==> src/rtl/wb_arb_pkg.sv <==
// -----------------------------------------------------------------------------
// wb_arb_pkg
// Shared types and default constants for the vector write-port arbiter.
//   arb_state_e : arbitration state (IDLE / PEND / FORCE)
//   wb_entry_t  : one pending-buffer entry at the default geometry
//   *_DEF       : default width, depth and starvation-limit constants
// Configuration macro used elsewhere: WB_PORT_ARBITER_PERF_EN.
// -----------------------------------------------------------------------------
package wb_arb_pkg;

  localparam int unsigned V_DEF        = 256;
  localparam int unsigned R_DEF        = 5;
  localparam int unsigned DEPTH_DEF    = 2;
  localparam int unsigned MAX_WAIT_DEF = 4;

  typedef enum logic [1:0] {
    IDLE  = 2'd0,
    PEND  = 2'd1,
    FORCE = 2'd2
  } arb_state_e;

  typedef struct packed {
    logic             valid;
    logic [R_DEF-1:0] addr;
    logic [V_DEF-1:0] data;
  } wb_entry_t;

endpackage

==> src/rtl/wb_pend_fifo.sv <==
// -----------------------------------------------------------------------------
// wb_pend_fifo
// Pending buffer for long-latency vector results that lost the write port.
// Circular buffer with per-entry valid bit; a valid bit can be cleared in
// place (write-after-write squash) without disturbing ordering.
// Ports:
//   clk, rst             clock, asynchronous active-low reset
//   push/push_addr/data  append an entry at the tail (valid=1)
//   pop                  retire the head entry (written or squashed)
//   squash_en/addr       clear valid of every buffered entry matching addr
//   head_valid/addr/data current head entry
//   count, count_next    occupancy now and after this cycle's push/pop
//   any_valid            OR of all entry valid bits
//   squash_hit           at least one entry was squashed this cycle
// -----------------------------------------------------------------------------
module wb_pend_fifo
  import wb_arb_pkg::*;
#(
  parameter int unsigned V     = V_DEF,
  parameter int unsigned R     = R_DEF,
  parameter int unsigned DEPTH = DEPTH_DEF
) (
  input  logic                     clk,
  input  logic                     rst,
  input  logic                     push,
  input  logic [R-1:0]             push_addr,
  input  logic [V-1:0]             push_data,
  input  logic                     pop,
  input  logic                     squash_en,
  input  logic [R-1:0]             squash_addr,
  output logic                     head_valid,
  output logic [R-1:0]             head_addr,
  output logic [V-1:0]             head_data,
  output logic [$clog2(DEPTH):0]   count,
  output logic [$clog2(DEPTH):0]   count_next,
  output logic                     any_valid,
  output logic                     squash_hit
);

  localparam int unsigned PW = $clog2(DEPTH);
  localparam int unsigned CW = PW + 1;

  logic [DEPTH-1:0] valid_q, valid_d;
  logic [R-1:0]     addr_q [DEPTH];
  logic [V-1:0]     data_q [DEPTH];
  logic [PW-1:0]    rd_ptr_q, rd_ptr_d;
  logic [PW-1:0]    wr_ptr_q, wr_ptr_d;
  logic [CW-1:0]    count_q, count_d;
  logic [DEPTH-1:0] hit;

  // Per-entry address compare against the pipeline destination.
  genvar gi;
  generate
    for (gi = 0; gi < DEPTH; gi++) begin : g_cmp
      assign hit[gi] = squash_en & valid_q[gi] & (addr_q[gi] == squash_addr);
    end
  endgenerate

  always_comb begin
    valid_d  = valid_q & ~hit;
    rd_ptr_d = rd_ptr_q;
    wr_ptr_d = wr_ptr_q;
    count_d  = count_q;
    // Valid is cleared on pop so any_valid never sees a stale retired slot.
    if (pop) begin
      valid_d[rd_ptr_q] = 1'b0;
      rd_ptr_d          = rd_ptr_q + 1'b1;
    end
    // The tail slot is never occupied when a push is allowed, so it cannot
    // collide with the pop or squash updates above.
    if (push) begin
      valid_d[wr_ptr_q] = 1'b1;
      wr_ptr_d          = wr_ptr_q + 1'b1;
    end
    if (push && !pop) begin
      count_d = count_q + 1'b1;
    end else if (pop && !push) begin
      count_d = count_q - 1'b1;
    end
  end

  always_ff @(posedge clk or negedge rst) begin
    if (!rst) begin
      valid_q  <= '0;
      rd_ptr_q <= '0;
      wr_ptr_q <= '0;
      count_q  <= '0;
    end else begin
      valid_q  <= valid_d;
      rd_ptr_q <= rd_ptr_d;
      wr_ptr_q <= wr_ptr_d;
      count_q  <= count_d;
    end
  end

  // Payload needs no reset: it is only observed through a set valid bit.
  always_ff @(posedge clk) begin
    if (push) begin
      addr_q[wr_ptr_q] <= push_addr;
      data_q[wr_ptr_q] <= push_data;
    end
  end

  assign head_valid = valid_q[rd_ptr_q];
  assign head_addr  = addr_q[rd_ptr_q];
  assign head_data  = data_q[rd_ptr_q];
  assign count      = count_q;
  assign count_next = count_d;
  assign any_valid  = |valid_q;
  assign squash_hit = |hit;

endmodule

==> src/rtl/wb_port_arbiter.sv <==
// -----------------------------------------------------------------------------
// wb_port_arbiter
// Shares the vector register-file write port between the pipeline writeback
// (fixed priority) and a long-latency requester with a valid/ready handshake.
// Requester results that lose the port are buffered and drained in free
// cycles; a starving head raises ArbStall to request a writeback bubble.
// Ports:
//   clk, rst                       clock, asynchronous active-low reset
//   RegWriteVWi/WA3Wi/ResultVWi    pipeline vector write
//   LvValid/LvReady/LvWA3/LvData   long-latency requester handshake
//   WEV3/WAV3/WDV3                 register-file write port
//   ArbStall                       bubble request to the hazard unit
//   PendBusy                       a valid entry is buffered
//   PerfStall/PerfSquash/PerfBypass  saturating counters, only when the
//                                  macro WB_PORT_ARBITER_PERF_EN is defined
// -----------------------------------------------------------------------------
module wb_port_arbiter
  import wb_arb_pkg::*;
#(
  parameter int unsigned V        = V_DEF,
  parameter int unsigned R        = R_DEF,
  parameter int unsigned DEPTH    = DEPTH_DEF,
  parameter int unsigned MAX_WAIT = MAX_WAIT_DEF
) (
  input  logic         clk,
  input  logic         rst,
  input  logic         RegWriteVWi,
  input  logic [R-1:0] WA3Wi,
  input  logic [V-1:0] ResultVWi,
  input  logic         LvValid,
  output logic         LvReady,
  input  logic [R-1:0] LvWA3,
  input  logic [V-1:0] LvData,
  output logic         WEV3,
  output logic [R-1:0] WAV3,
  output logic [V-1:0] WDV3,
  output logic         ArbStall,
  output logic         PendBusy
`ifdef WB_PORT_ARBITER_PERF_EN
  ,
  output logic [31:0]  PerfStall,
  output logic [31:0]  PerfSquash,
  output logic [31:0]  PerfBypass
`endif
);

  localparam int unsigned CW = $clog2(DEPTH) + 1;
  localparam int unsigned WW = $clog2(MAX_WAIT + 1);

  logic          head_valid;
  logic [R-1:0]  head_addr;
  logic [V-1:0]  head_data;
  logic [CW-1:0] count, count_next;
  logic          any_valid, squash_hit;
  logic          buf_empty, xfer, in_discard, bypass, push, pop;

  arb_state_e    state_q, state_d;
  logic [WW-1:0] wait_q, wait_d;

  // Ready depends on registered occupancy only; held low during reset so a
  // requester cannot sneak a bypass write through while the port is reset.
  assign buf_empty  = (count == '0);
  assign LvReady    = rst & (count < CW'(DEPTH));
  assign xfer       = LvValid & LvReady;
  // Same-cycle pipeline write to the same register makes the result stale.
  assign in_discard = xfer & RegWriteVWi & (LvWA3 == WA3Wi);
  assign bypass     = xfer & ~RegWriteVWi & buf_empty;
  assign push       = xfer & ~bypass & ~in_discard;
  // Any non-pipeline cycle retires the head: written if valid, dropped if not.
  assign pop        = ~RegWriteVWi & ~buf_empty;

  wb_pend_fifo #(
    .V     (V),
    .R     (R),
    .DEPTH (DEPTH)
  ) u_fifo (
    .clk         (clk),
    .rst         (rst),
    .push        (push),
    .push_addr   (LvWA3),
    .push_data   (LvData),
    .pop         (pop),
    .squash_en   (RegWriteVWi),
    .squash_addr (WA3Wi),
    .head_valid  (head_valid),
    .head_addr   (head_addr),
    .head_data   (head_data),
    .count       (count),
    .count_next  (count_next),
    .any_valid   (any_valid),
    .squash_hit  (squash_hit)
  );

  // Port select.
  always_comb begin
    WEV3 = 1'b0;
    WAV3 = '0;
    WDV3 = '0;
    if (RegWriteVWi) begin
      WEV3 = 1'b1;
      WAV3 = WA3Wi;
      WDV3 = ResultVWi;
    end else if (!buf_empty && head_valid) begin
      WEV3 = 1'b1;
      WAV3 = head_addr;
      WDV3 = head_data;
    end else if (bypass) begin
      WEV3 = 1'b1;
      WAV3 = LvWA3;
      WDV3 = LvData;
    end
  end

  // Wait counter: cycles the valid head lost the port; saturates at MAX_WAIT.
  always_comb begin
    wait_d = wait_q;
    if (pop) begin
      wait_d = '0;
    end else if (!buf_empty && head_valid && RegWriteVWi && (wait_q < WW'(MAX_WAIT))) begin
      wait_d = wait_q + 1'b1;
    end
  end

  // FSM: state register.
  always_ff @(posedge clk or negedge rst) begin
    if (!rst) begin
      state_q <= IDLE;
      wait_q  <= '0;
    end else begin
      state_q <= state_d;
      wait_q  <= wait_d;
    end
  end

  // FSM: next state.
  always_comb begin
    state_d = state_q;
    unique case (state_q)
      IDLE: begin
        if (count_next != '0) state_d = PEND;
      end
      PEND: begin
        if (count_next == '0)                  state_d = IDLE;
        else if (wait_d == WW'(MAX_WAIT))      state_d = FORCE;
      end
      FORCE: begin
        if (count_next == '0) state_d = IDLE;
        else if (pop)         state_d = PEND;
      end
      default: state_d = IDLE;
    endcase
  end

  // FSM: outputs.
  always_comb begin
    ArbStall = (state_q == FORCE);
    PendBusy = any_valid;
  end

`ifdef WB_PORT_ARBITER_PERF_EN
  logic [31:0] stall_cycles_q, stall_cycles_d;
  logic [31:0] squash_count_q, squash_count_d;
  logic [31:0] bypass_count_q, bypass_count_d;

  always_comb begin
    stall_cycles_d = stall_cycles_q;
    squash_count_d = squash_count_q;
    bypass_count_d = bypass_count_q;
    if (ArbStall && (stall_cycles_q != '1)) stall_cycles_d = stall_cycles_q + 32'd1;
    // One count per cycle with any squash, buffered or incoming.
    if ((squash_hit || in_discard) && (squash_count_q != '1)) squash_count_d = squash_count_q + 32'd1;
    if (bypass && (bypass_count_q != '1)) bypass_count_d = bypass_count_q + 32'd1;
  end

  always_ff @(posedge clk or negedge rst) begin
    if (!rst) begin
      stall_cycles_q <= '0;
      squash_count_q <= '0;
      bypass_count_q <= '0;
    end else begin
      stall_cycles_q <= stall_cycles_d;
      squash_count_q <= squash_count_d;
      bypass_count_q <= bypass_count_d;
    end
  end

  assign PerfStall  = stall_cycles_q;
  assign PerfSquash = squash_count_q;
  assign PerfBypass = bypass_count_q;
`else
  logic perf_unused;
  assign perf_unused = squash_hit;
`endif

endmodule

==> config.mk <==
export PLATFORM = asap7
export DESIGN_NAME = wb_port_arbiter
export DESIGN_NICKNAME = d
export VERILOG_FILES = /design/src/rtl/wb_arb_pkg.sv /design/src/rtl/wb_pend_fifo.sv /design/src/rtl/wb_port_arbiter.sv
export SDC_FILE = /design/constraint.sdc
export NUM_CORES = 1
export LEC_CHECK = 0
export ABC_AREA = 1
export BUFFER_PORTS_ARGS = -buffer_cell BUFx2_ASAP7_75t_R
export CAP_MARGIN = 20
export CORE_MARGIN = 3
export CORE_UTILIZATION = 56
export CORNER = TC
export DETAILED_ROUTE_END_ITERATION = 12
export PLACE_DENSITY = 0.81
export SYNTH_ARGS = -nofsm -noshare
export SYNTH_HDL_FRONTEND = slang
export SYNTH_SLANG_ARGS = --single-unit
export TNS_END_PERCENT = 100
==> constraint.sdc <==
# times in ps, capacitances in fF
create_clock -name clk -period 430 [get_ports clk]
set_input_delay 43 -clock clk [delete_from_list [all_inputs] [get_ports clk]]
set_output_delay 43 -clock clk [all_outputs]
set_load 1 [all_outputs]
Yosys cells after proc, flatten, opt, wreduce, memory -nomap -nowiden. Memory sizes are Yosys's and may differ from the RTL's. Cells that the tools add are included. W data, S select, Z words.

Register bits: 11. Memory bits (writable): 522. Bits of input ports: 526. Output and inout bits: 265. Logic and storage cells: 95. Memories kept: 2.

$add $sub $neg: 5. $lt $le $gt $ge: 6. Eq/ne operators: 9. Multiplexer cells: 29. Bitwise operators: 22. Reduce and logical (&&, ||, !) cells: 16.

Memory list: u_fifo.data_q (words 2, bits a word 256, read ports 1, clocked after Yosys merged registers in 0, write ports 1, RTL line wb_pend_fifo.sv:45) `logic [V-1:0] data_q [DEPTH];`; u_fifo.addr_q (words 2, bits a word 5, read ports 3, clocked after Yosys merged registers in 0, write ports 1, RTL line wb_pend_fifo.sv:44) `logic [R-1:0] addr_q [DEPTH];`.

Operators with widths (count): $mux W256 (3); $mux W2 (9); $eq A5 B5 Y1 (3); $mux W5 (3); $and A1 B1 Y1 (13); $mux W1 (9); $logic_and A1 B1 Y1 (7); $logic_not A2 Y1 (3); $mux W3 (2); $pmux W2 S3 (1); $and A2 B2 Y2 (2); $lt A1 B2 Y1 const B (2); $not A1 Y1 (4); $not A2 Y2 (2); $add A3 B1 Y3 const B (1); $eq A3 B3 Y1 const B (1); $logic_not A1 Y1 (3); $lt A3 B3 Y1 const B (1); $ne A3 B1 Y1 const B (1); $ne A3 B3 Y1 const B (1); $reduce_and A3 Y1 (1); $add A1 B1 Y1 const B (2); $add A2 B1 Y2 const B (1); $demux W1 S1 (2); 9 further kinds (10).

Longest topological paths before layout. Gate-level depths: netlist (run 1).

Word-level depth: 15. Mapped depth: 12. Mapped depth without buffers: 11.

Cells and area by module. From an unflattened synthesis (run 1), not the netlist that was laid out.

Cell total of the unflattened synthesis: 3572. Area, all modules: 435.096 µm².

Modules (own cells, without submodules): wb_pend_fifo (times used 1, cells an instance 2582, area each 331.418 µm², sequential area each 154.490 µm²); wb_port_arbiter (times used 1, cells an instance 990, area each 103.678 µm², sequential area each 1.895 µm²).

Least setup slack after synthesis (run 1). OpenSTA, ideal clock, no wires.

Path kind: reg-to-output. Start point: register u_fifo.count_q[0], in the netlist u_fifo.count[0]. End point: output port WAV3[0]. Data arrival time: 287.7 ps. Required time: 387.0 ps. Slack: 99.3 ps. Cell stages (with the launch flop): 10. Path buffers: 4. Cells stage by stage: DFFASRHQNx1 BUFx3 NAND2x1 OA21x2 BUFx2 INVx1 BUFx3 BUFx2 AOI21x1 OA22x2.

Cells in the longest elaborated chain, start to end: 8. Elaborated cells on any way between the ends: 11. Those cells by class: order compare: 1; mux: 3; bitwise: 4; reduce/logical: 3.

Ends and longest elaborated chain: start: declaration (RTL line wb_pend_fifo.sv:48) `logic [CW-1:0] count_q, count_d;`; start signal: assignment (RTL line wb_pend_fifo.sv:92) `count_q <= count_d;`; $lt A2 B2 Y1 (RTL line wb_port_arbiter.sv:63) `assign LvReady = rst & (count < CW'(DEPTH));`; $and A1 B1 Y1 (RTL line wb_port_arbiter.sv:63); $and A1 B1 Y1 (RTL line wb_port_arbiter.sv:64) `assign xfer = LvValid & LvReady;`; $and A1 B1 Y1 (2 in series) (RTL line wb_port_arbiter.sv:67) `assign bypass = xfer & ~RegWriteVWi & buf_empty;`; $mux W5 (RTL line wb_port_arbiter.sv:107) `end else if (bypass) begin`; $mux W5 * (RTL line wb_port_arbiter.sv:103) `end else if (!buf_empty && head_valid) begin`; $mux W5 * (RTL line wb_port_arbiter.sv:99) `if (RegWriteVWi) begin`; end: declaration (RTL line wb_port_arbiter.sv:35) `output logic [R-1:0] WAV3,`.

Mark *: on every way between the ends. The rest lies on a longest branch, timed or not.

Final worst setup path (run 1).
Start point: input port RegWriteVWi. End point: output port WDV3[87].

Cells in the longest elaborated chain, start to end: 6.

Ends and longest elaborated chain: start: declaration (RTL line wb_port_arbiter.sv:27) `input logic RegWriteVWi,`; $not A1 Y1 (RTL line wb_port_arbiter.sv:67); $and A1 B1 Y1 (2 in series) (RTL line wb_port_arbiter.sv:67); $mux W256 (RTL line wb_port_arbiter.sv:107); $mux W256 (RTL line wb_port_arbiter.sv:103); $mux W256 * (RTL line wb_port_arbiter.sv:99); end: declaration (RTL line wb_port_arbiter.sv:36) `output logic [V-1:0] WDV3,`.

Marked as above.

==> impl_metrics.csv, run 1 <==
group,metric,value,unit
setup_path,crit_type,"input port to primary output",
sta,clock_skew,11.7,ps
logic_synthesis,ys_types,32,
cts,numCtsBuffers,29,
worst_hold_path,hp-class,"input port to flip-flop",
floorplan,io-pin-count,791,
power,power.total,8.91,mW
setup_path,cp-end-kind,"primary output",
logic_synthesis,synth-async-reset-ratio,2.06,%
setup_path,worstPathRequired,387,ps
sta,final-max-slew-violation-count,38,
detailed_routing,top_layer,"M6",
detailed_routing,drtIter0Drc,804,
logic_synthesis,netlist_top_cells_area,"DFFHQNx1 (34%), AO21x1 (15%), NAND2x1 (10%), NOR2x1 (10%), OA22x2 (8.3%)",
power,peakVddDrop,6760,uV
sta,hold_viol,0,
power,powerDensity,15100,nW/um^2
cts,clock_sinks,533,
cts,cts.clk_slew.worst_paths,17,ps
detailed_routing,first_pass_iters,7,
setup_path,worst_ep_arrival_time,443,ps
placement,dpl.hpwl,9520,um
cells_and_area,drive_gt1_share,37.3,%
setup_path,startpoint_type,"input port",
floorplan,start_util,56.7,%
setup_path,cp_num_buf_inv,6,
grt,grt_usage,12.7,%
cells_and_area,fillers,3384,
floorplan,dieArea,1180,um^2
logic_synthesis,syn_area,452,um^2
cells_and_area,nNetsFinal,5767,
placement,io_buffers,790,
sta,min_period,486,ps
logic_synthesis,ys_seq_area_share,34.6,%
run_status,status,"finished with violations",
setup_path,crit_family,"buffers and inverters",
cts,clk-insertion-delay-late,103,ps
power,leakagePower,514,nW
detailed_routing,detail_route.wirelength,14200,um
logic_synthesis,yosys_warnings,1,
sta,relSlewSlack,-11.1,%
run_status,violations,"slew limit, setup timing",
cts,cts_tree,"built",
detailed_routing,drc,0,
detailed_routing,wl_m4,2400,um
placement,gp_congestion,0.614,
cts,cts_buffer_depth,3,
logic_synthesis,ys_seq_elements,533,
logic_synthesis,netlist.area_leader.share,33.7,%
cts,clockRootBuffer,"BUFx8",
sta,finalSetupTns,-5367,ps
detailed_routing,routed-via-count,39400,
logic_synthesis,ys.flop_type,"DFFHQNx1",
floorplan,die_h,34.4,um
logic_synthesis,yosys.area.top_type,"DFFHQNx1",
grt,grt_pass1_wl,19500,um
cells_and_area,fin_util,74.3,%
sta,period_share,113,%
setup_path,cp_cell_sequence,"BUFx6f, INVx4, BUFx10, BUFx24, BUFx12f, OA22x2, BUFx2",
floorplan,core,796,um^2
cts,htreeDepth,1,
floorplan,rows,104,
logic_synthesis,syn_avg_cell_area,0.111,um^2
sta,fmax,2.06,GHz
setup_path,crit_path_max_incr_delay,69,ps
detailed_routing,m3_length,6300,um
flow_run,max_cap_viol_count,0,
cells_and_area,regArea,156,um^2
cells_and_area,multi_input_area,250,um^2
sta,setup_viol,242,
sta,setup_ws,-56.2,ps
detailed_routing,via_per_inst,7.13,
sta,rsz0062_at_grt,"yes",
detailed_routing,wl_m2,4470,um
floorplan,fp.dieW,34.4,um
detailed_routing,antenna_left,0,
cells_and_area,antenna_cells,0,
grt,grt_overflow,0,
setup_path,slowest_stage,"BUFx12f",
sta,worst_pin_slew,356,ps
grt,grt_max_degree,113,
logic_synthesis,syn_inst,4066,
setup_path,cp_max_fo,88,
cells_and_area,syn_to_final_growth,31.0,%
grt,grt_pass1_vias,35000,
detailed_routing,wl_per_cell,2.57,um
## worst min-delay path, stage by stage
cell    delay [ps]
BUFx2           15
BUFx2           20
INVx1           12
NOR2x1          12
AO21x1          18
## registers in the layout, summed over array words and instances (netlist names)
name and cells:
state_q 2, u_fifo.addr_q 10, u_fifo.count 2, u_fifo.data_q 512, u_fifo.rd_ptr_q 1, u_fifo.valid_q 2, u_fifo.wr_ptr_q 1, wait_q 3
## what timing repair did
item	in CTS	in global routing
setup buffers	16	29
setup endpoints to repair	261	261
hold endpoints to repair	533	21
pin swaps	76	130
gates resized for setup	177	381
hold buffers	462	14
gates cloned	10	40
## metal layers
| layer | vias to the layer above | track usage (%) |
|---|---|---|
| M7 | - | 0 |
| M1 | 15100 | - |
| M2 | 20400 | 27.4 |
| M3 | 3322 | 23.2 |
| M4 | 560 | 6.68 |
| M6 | 0 | 0 |
| M5 | 4 | 5.49 |
## path summary, 6_finish.rpt
| kind | start | end | slack, ps | cells after the start |
|---|---|---|---|---|
| worst max-delay path | RegWriteVWi | WDV3[87] | -56 | 7 |
| worst min-delay path | LvData[166] | u_fifo.data_q[0][166] | 4 | 5 |
| worst max register to register | u_fifo.count[1] | u_fifo.data_q[0][116] | 27 | 8 |
| worst min register to register | u_fifo.data_q[0][18] | u_fifo.data_q[0][18] | 66 | 2 |
| max in group asynchronous | rst | u_fifo.rd_ptr_q | 391 | 5 |
| min in group asynchronous | rst | wait_q[0] | 13 | 5 |
## cells in the final DEF (no fill, tap or decap), types with 9 or more instances in the layout
master and n:
AO21x1 787, BUFx24 13, TIEHIx1 11, BUFx12f 54, BUFx2 1109, OA22x2 258
NAND2x2 197, DFFHQNx1 522, BUFx3 187, INVx1 796, BUFx6f 36, DFFASRHQNx1 11
AOI21x1 266, NAND2x1 343, BUFx10 16, BUFx16f 43, NOR2x1 530, AND2x2 9
## per-stage QoR
step                      instance area (um^2)  hold WS [ps]  worst slack (ps)  cells
after floorplan                            452          21.8              99.3   4076
after global placement                     506          50.7              40.3   4900
after detailed placement                   506          50.8              37.8   4900
after CTS                                  563       0.00472             -16.5   5439
after global routing                       592         0.604             -41.1   5523
final                                      592          4.47             -56.2   5523
## cells by family after synthesis
| logic type | Yosys count | synth area share (%) |
|---|---|---|
| AND/OR/NAND/NOR | 1091 | 21.3 |
| buffers and inverters | 1093 | 12.5 |
| AO/OA/AOI/OAI | 1337 | 31.2 |
| XOR/XNOR | 11 | 0.397 |
| flip-flops | 533 | 34.6 |
| other | 1 | 0.00968 |
## cell type report
| type | instances | share of cell area (%) |
|---|---|---|
| well taps | 261 | 1.29 |
| tie cells | 11 | 0.0813 |
| multi-input cells | 2439 | 42.3 |
| clock buffers | 42 | 1.86 |
| flip-flops and latches | 533 | 26.4 |
| repair buffers | 1424 | 21.9 |
| repair inverters | 3 | 0.0616 |
| inverters | 800 | 5.95 |
| clock inverters | 10 | 0.195 |
## cells in the mapped netlist, types with 2 or more instances
cell,number
XNOR2x1,2
AO22x1,4
INVx1,799
BUFx2,287
DFFHQNx1,522
AND3x1,2
BUFx6f,2
AND2x2,9
NOR2x1,530
BUFx3,4
XOR2x2,5
DFFASRHQNx1,11
NAND3x1,4
AO21x1,787
NAND2x1,535
OAI22x1,2
AOI21x1,266
OA21x2,5
OA22x2,258
OAI21x1,8
XNOR2x2,4
AO32x1,3
OR5x1,2
AOI22x1,3
NAND2x2,5
## report_power, final
group	switching, mW	leakage (nW)	internal [mW]
logic	2.69	374	2.16
registers	0.214	122	2.77
clock network	0.522	18.2	0.549
total	3.42	514	5.48
Note: power is estimated with default switching activity, not from simulation.
==> run 2: changes to the inputs <==
- CORE_ASPECT_RATIO: unset -> 0.75
- RECOVER_POWER: unset -> 25
==> impl_metrics.csv, run 2 (same netlist as run 1, synthesis figures left out) <==
group,metric,value,unit
floorplan,fp.dieW,38.8,um
power,powerDensity,14900,nW/um^2
grt,grt_overflow,0,
detailed_routing,wl_m2,4490,um
setup_path,crit_type,"flip-flop to primary output",
power,peakVddDrop,8810,uV
cts,clock_sinks,533,
cts,clk-insertion-delay-late,106,ps
detailed_routing,antenna_left,0,
floorplan,io-pin-count,791,
cells_and_area,layout.cells.most_common_list,"BUFx2 (1,059), INVx1 (797), AO21x1 (787)",
floorplan,dieArea,1190,um^2
detailed_routing,first_pass_iters,4,
sta,hold_viol,0,
setup_path,worstPathRequired,387,ps
setup_path,crit_path_frequent_cell,"BUFx6f",
detailed_routing,wl_per_cell,2.58,um
grt,grt_usage,12.8,%
floorplan,rows,90,
sta,relSlewSlack,1.51,%
cts,cts_buffer_depth,3,
sta,setup_ws,-47.5,ps
placement,dp_cells,4868,
worst_hold_path,hp-class,"input port to flip-flop",
setup_path,cp_cell_sequence,"BUFx3, BUFx6f, BUFx6f, NOR2x2, OA21x2, BUFx3, BUFx6f, INVx11, BUFx6f, BUFx12f, AOI21x1, OA22x2, BUFx2",
floorplan,core,795,um^2
setup_path,slowest_stage,"DFFASRHQNx1",
sta,hold_ws,2.35,ps
cells_and_area,stdcell_count,5507,
grt,grt_pass1_wl,19600,um
grt,grt_pass1_vias,35200,
cts,htreeDepth,1,
sta,clock_skew,13.4,ps
placement,dp_slack,52.0,ps
cells_and_area,nNetsFinal,5786,
detailed_routing,via_per_inst,7.15,
cts,cts.clk_slew.worst_paths,24,ps
cts,cts_tree,"built",
floorplan,start_util,56.8,%
run_status,status,"finished with violations",
detailed_routing,detail_route.wirelength,14200,um
flow_run,max_cap_viol_count,0,
detailed_routing,m3_length,6250,um
sta,worst_pin_slew,315,ps
cells_and_area,fin_util,73.7,%
detailed_routing,drc,0,
placement,io_buffers,790,
cts,numCtsBuffers,28,
setup_path,cp_num_buf_inv,9,
power,power.total,8.76,mW
detailed_routing,routed-via-count,39400,
cells_and_area,largest-register,"u_fifo.data_q",
grt,grt_max_degree,180,
detailed_routing,wl_m4,2260,um
sta,period_share,111,%
sta,rsz0062_at_grt,"yes",
cts,clockRootBuffer,"BUFx8",
floorplan,die_h,30.6,um
detailed_routing,drtIter0Drc,993,
setup_path,cp_max_fo,8,
cells_and_area,drive_gt1_share,35.5,%
setup_path,cp-end-kind,"primary output",
cells_and_area,final_common_cell,"BUFx2",
cells_and_area,largest_reg_flops,512,
sta,min_period,478,ps
setup_path,startpoint_type,"flip-flop",
placement,dpl.hpwl,9690,um
run_status,violations,"setup timing",
sta,final-max-slew-violation-count,0,
cells_and_area,syn_to_final_growth,29.7,%
sta,setup_viol,262,
setup_path,crit_family,"buffers and inverters",
power,leakagePower,512,nW
cells_and_area,antenna_cells,0,
setup_path,worst_ep_arrival_time,435,ps
sta,fmax,2.09,GHz
cells_and_area,reg_top3,"u_fifo.data_q (512), u_fifo.addr_q (10), wait_q (3)",
setup_path,crit_path_max_incr_delay,63,ps
placement,gp_congestion,0.596,
## run 2: routing by layer
metal,share of wire [%],global-route usage (%),vias to the layer above
M4,16,6.40,646
M7,0,0,-
M3,44,23.2,3260
M2,32,27.0,20400
M1,-,-,15100
M5,8.6,6.49,6
M6,0,0,0
## run 2: cell type report
cell class	count	area, um^2
multi-input combinational	2439	244
fill	3376	209
sequential	533	156
timing repair buffer	1446	131
inverter	800	35.2
clock buffer	39	10.4
tap	226	6.59
clock inverter	12	1.98
tie	11	0.481
timing repair inverter	1	0.190
## run 2: worst paths after layout
kind                            startpoint                    to  slack (ps)  cells past startpoint
setup / recovery           u_fifo.rd_ptr_q             WDV3[230]         -48                     13
hold / removal                  LvData[93]  u_fifo.data_q[0][93]           2                      5
setup reg to reg           u_fifo.rd_ptr_q            state_q[1]          34                     16
hold reg to reg                  wait_q[2]             wait_q[2]          63                      1
max in group asynchronous              rst             wait_q[0]         377                      6
min in group asynchronous              rst       u_fifo.count[1]          23                      6
## run 2: metrics by stage
| step | area [um^2] | TNS (ps) |
|---|---|---|
| final | 586 | -8379 |
| after global routing | 586 | -11987 |
| after CTS | 563 | -3647 |
| after detailed placement | 504 | 0 |
| after global placement | 504 | 0 |
| after floorplan | 452 | 0 |
## run 2: where the power goes
part	switching, mW	total, mW	internal, mW
combinational	2.58	4.71	2.13
sequential	0.214	2.98	2.76
clock	0.545	1.07	0.525
total	3.33	8.76	5.42
## run 2: what timing repair did
item                                   4_1_cts  5_1_grt
setup buffers                               16       26
pin swaps                                   17      109
setup endpoints to repair                  261      261
resized for setup                          150      394
hold buffers                               500        1
endpoints found under the hold margin      534        2
cloned                                      11       36
## run 2: worst reg2reg max path: cells and delay by family (launching register included)
kind,cells,stage delay [ps]
DFF,1,63
AOI/OAI and AO/OA,3,63
and+or+nand+nor,6,105
buffers and inverters,7,145
==> run 3: changes to the inputs <==
- SYNTH_HIERARCHICAL: unset -> 1
- SYNTH_MINIMUM_KEEP_SIZE: unset -> 0
==> impl_metrics.csv, run 3 <==
group,metric,value,unit
run_status,status,"finished with violations",
sta,hold_viol,0,
grt,grt_usage,13.5,%
sta,min_period,486,ps
cells_and_area,syn_to_final_growth,32.0,%
cts,clock_sinks,533,
power,peakVddDrop,7550,uV
cells_and_area,final_common_cell,"BUFx2",
power,leakagePower,481,nW
grt,grt_pass1_wl,20000,um
sta,fmax,2.06,GHz
setup_path,worst_ep_arrival_time,443,ps
detailed_routing,first_pass_iters,5,
sta,setup_ws,-56.4,ps
cells_and_area,drive_gt1_share,48.2,%
sta,worst_pin_slew,309,ps
placement,gp_congestion,0.580,
floorplan,fp.dieW,38.2,um
sta,final-max-slew-violation-count,0,
cts,numCtsBuffers,27,
detailed_routing,wl_per_cell,2.68,um
logic_synthesis,syn_area,435,um^2
floorplan,rows,88,
cts,clk-insertion-delay-late,102,ps
cts,cts.clk_slew.worst_paths,19,ps
floorplan,io-pin-count,791,
sta,clock_skew,11.1,ps
grt,grt_max_degree,205,
setup_path,crit_type,"flip-flop to primary output",
placement,dpl.hpwl,8890,um
detailed_routing,antenna_left,0,
setup_path,startpoint_type,"flip-flop",
sta,setup_viol,323,
sta,period_share,113,%
detailed_routing,drtIter0Drc,872,
cells_and_area,antenna_cells,0,
placement,dp_slack,29.0,ps
placement,io_buffers,790,
cells_and_area,largest-register,"u_fifo/data_q",
detailed_routing,routed-via-count,40500,
sta,hold_ws,5.45,ps
run_status,violations,"setup timing",
setup_path,cp_max_fo,110,
detailed_routing,detail_route.wirelength,14600,um
cells_and_area,fillers,3204,
cells_and_area,reg_top3,"u_fifo/data_q (512), u_fifo/addr_q (10), wait_q (3)",
logic_synthesis,syn_avg_cell_area,0.122,um^2
cells_and_area,fin_util,75.1,%
setup_path,worstPathRequired,387,ps
sta,relSlewSlack,3.51,%
floorplan,core,763,um^2
cells_and_area,layout.cells.most_common_list,"BUFx2 (1,756), AO21x1 (787), NOR2x1 (534)",
grt,grt_overflow,0,
power,power.total,9.55,mW
grt,grt_pass1_vias,35800,
cts,htreeDepth,1,
cts,clockRootBuffer,"BUFx8",
logic_synthesis,yosys_warnings,33,
cts,cts_buffer_depth,3,
cells_and_area,nNetsFinal,5722,
worst_hold_path,hp-class,"input port to flip-flop",
floorplan,die_h,30.1,um
cts,cts_tree,"built",
sta,rsz0062_at_grt,"yes",
flow_run,max_cap_viol_count,0,
logic_synthesis,syn_inst,3568,
setup_path,cp-end-kind,"primary output",
floorplan,dieArea,1150,um^2
floorplan,start_util,56.9,%
detailed_routing,via_per_inst,7.44,
power,powerDensity,16600,nW/um^2
cells_and_area,largest_reg_flops,512,
detailed_routing,drc,0,
run 3: per-stage QoR:
| stage | area (um^2) | setup TNS [ps] | std cells |
|---|---|---|---|
| 2_1_floorplan | 435 | 0 | 3577 |
| 3_3_place_gp | 477 | 0 | 4335 |
| 3_5_place_dp | 477 | 0 | 4335 |
| 4_1_cts | 561 | -795 | 5297 |
| 5_1_grt | 574 | -7944 | 5438 |
| 6_report | 574 | -5845 | 5438 |
run 3: path summary, 6_finish.rpt:
kind                                  startpoint               endpoint  slack [ps]  cells past startpoint
max                              u_fifo/count[1]               WDV3[68]         -56                      7
min                                  LvData[134]  u_fifo/data_q[0][134]           5                      4
max reg2reg                      u_fifo/count[1]  u_fifo/data_q[1][100]         -25                     11
min reg2reg                u_fifo/data_q[1][131]  u_fifo/data_q[1][131]          65                      2
max in group asynchronous                    rst              wait_q[2]         392                      5
min in group asynchronous                    rst        u_fifo/wr_ptr_q           9                      5
run 3: layout make-up:
cell class	instances	area [um^2]	share of cell area, %
tie	11	0.481	0.0839
timing repair inverter	3	0.408	0.0712
timing repair buffer	1904	151	26.4
multi-input combinational	2432	234	40.8
tap	221	6.44	1.12
clock buffer	40	10.0	1.74
clock inverter	10	1.39	0.241
inverter	284	13.0	2.26
sequential	533	156	27.3
run 3: timing repair:
| action | in CTS | in global routing |
|---|---|---|
| endpoints found under the hold margin | 535 | 98 |
| setup buffers | 9 | 4 |
| setup endpoints to repair | 262 | 266 |
| gates cloned | 19 | 11 |
| gates resized for setup | 92 | 79 |
| hold buffers | 884 | 125 |
| pin swaps | 42 | 108 |
run 3: report_power, final:
group          internal, mW  leakage [nW]  switching, mW
Combinational          2.79           343           2.21
Clock                 0.496          16.6          0.525
Sequential             2.90           121          0.625
run 3: metal layers:
layer,vias up,GRT usage [%],wire (um)
M6,0,0,3
M7,-,0,0
M5,10,5.65,1150
M2,20800,27.4,4490
M4,707,5.92,2090
M3,3696,26.8,6860
M1,15200,-,-
run 3: critical path, cell delays in order, from the launching register on:
cell         delay (ps)
DFFASRHQNx1          60
INVx2                10
INVx1                13
AND3x4               37
BUFx16f              30
AND3x1               58
OA22x2               27
BUFx2                22
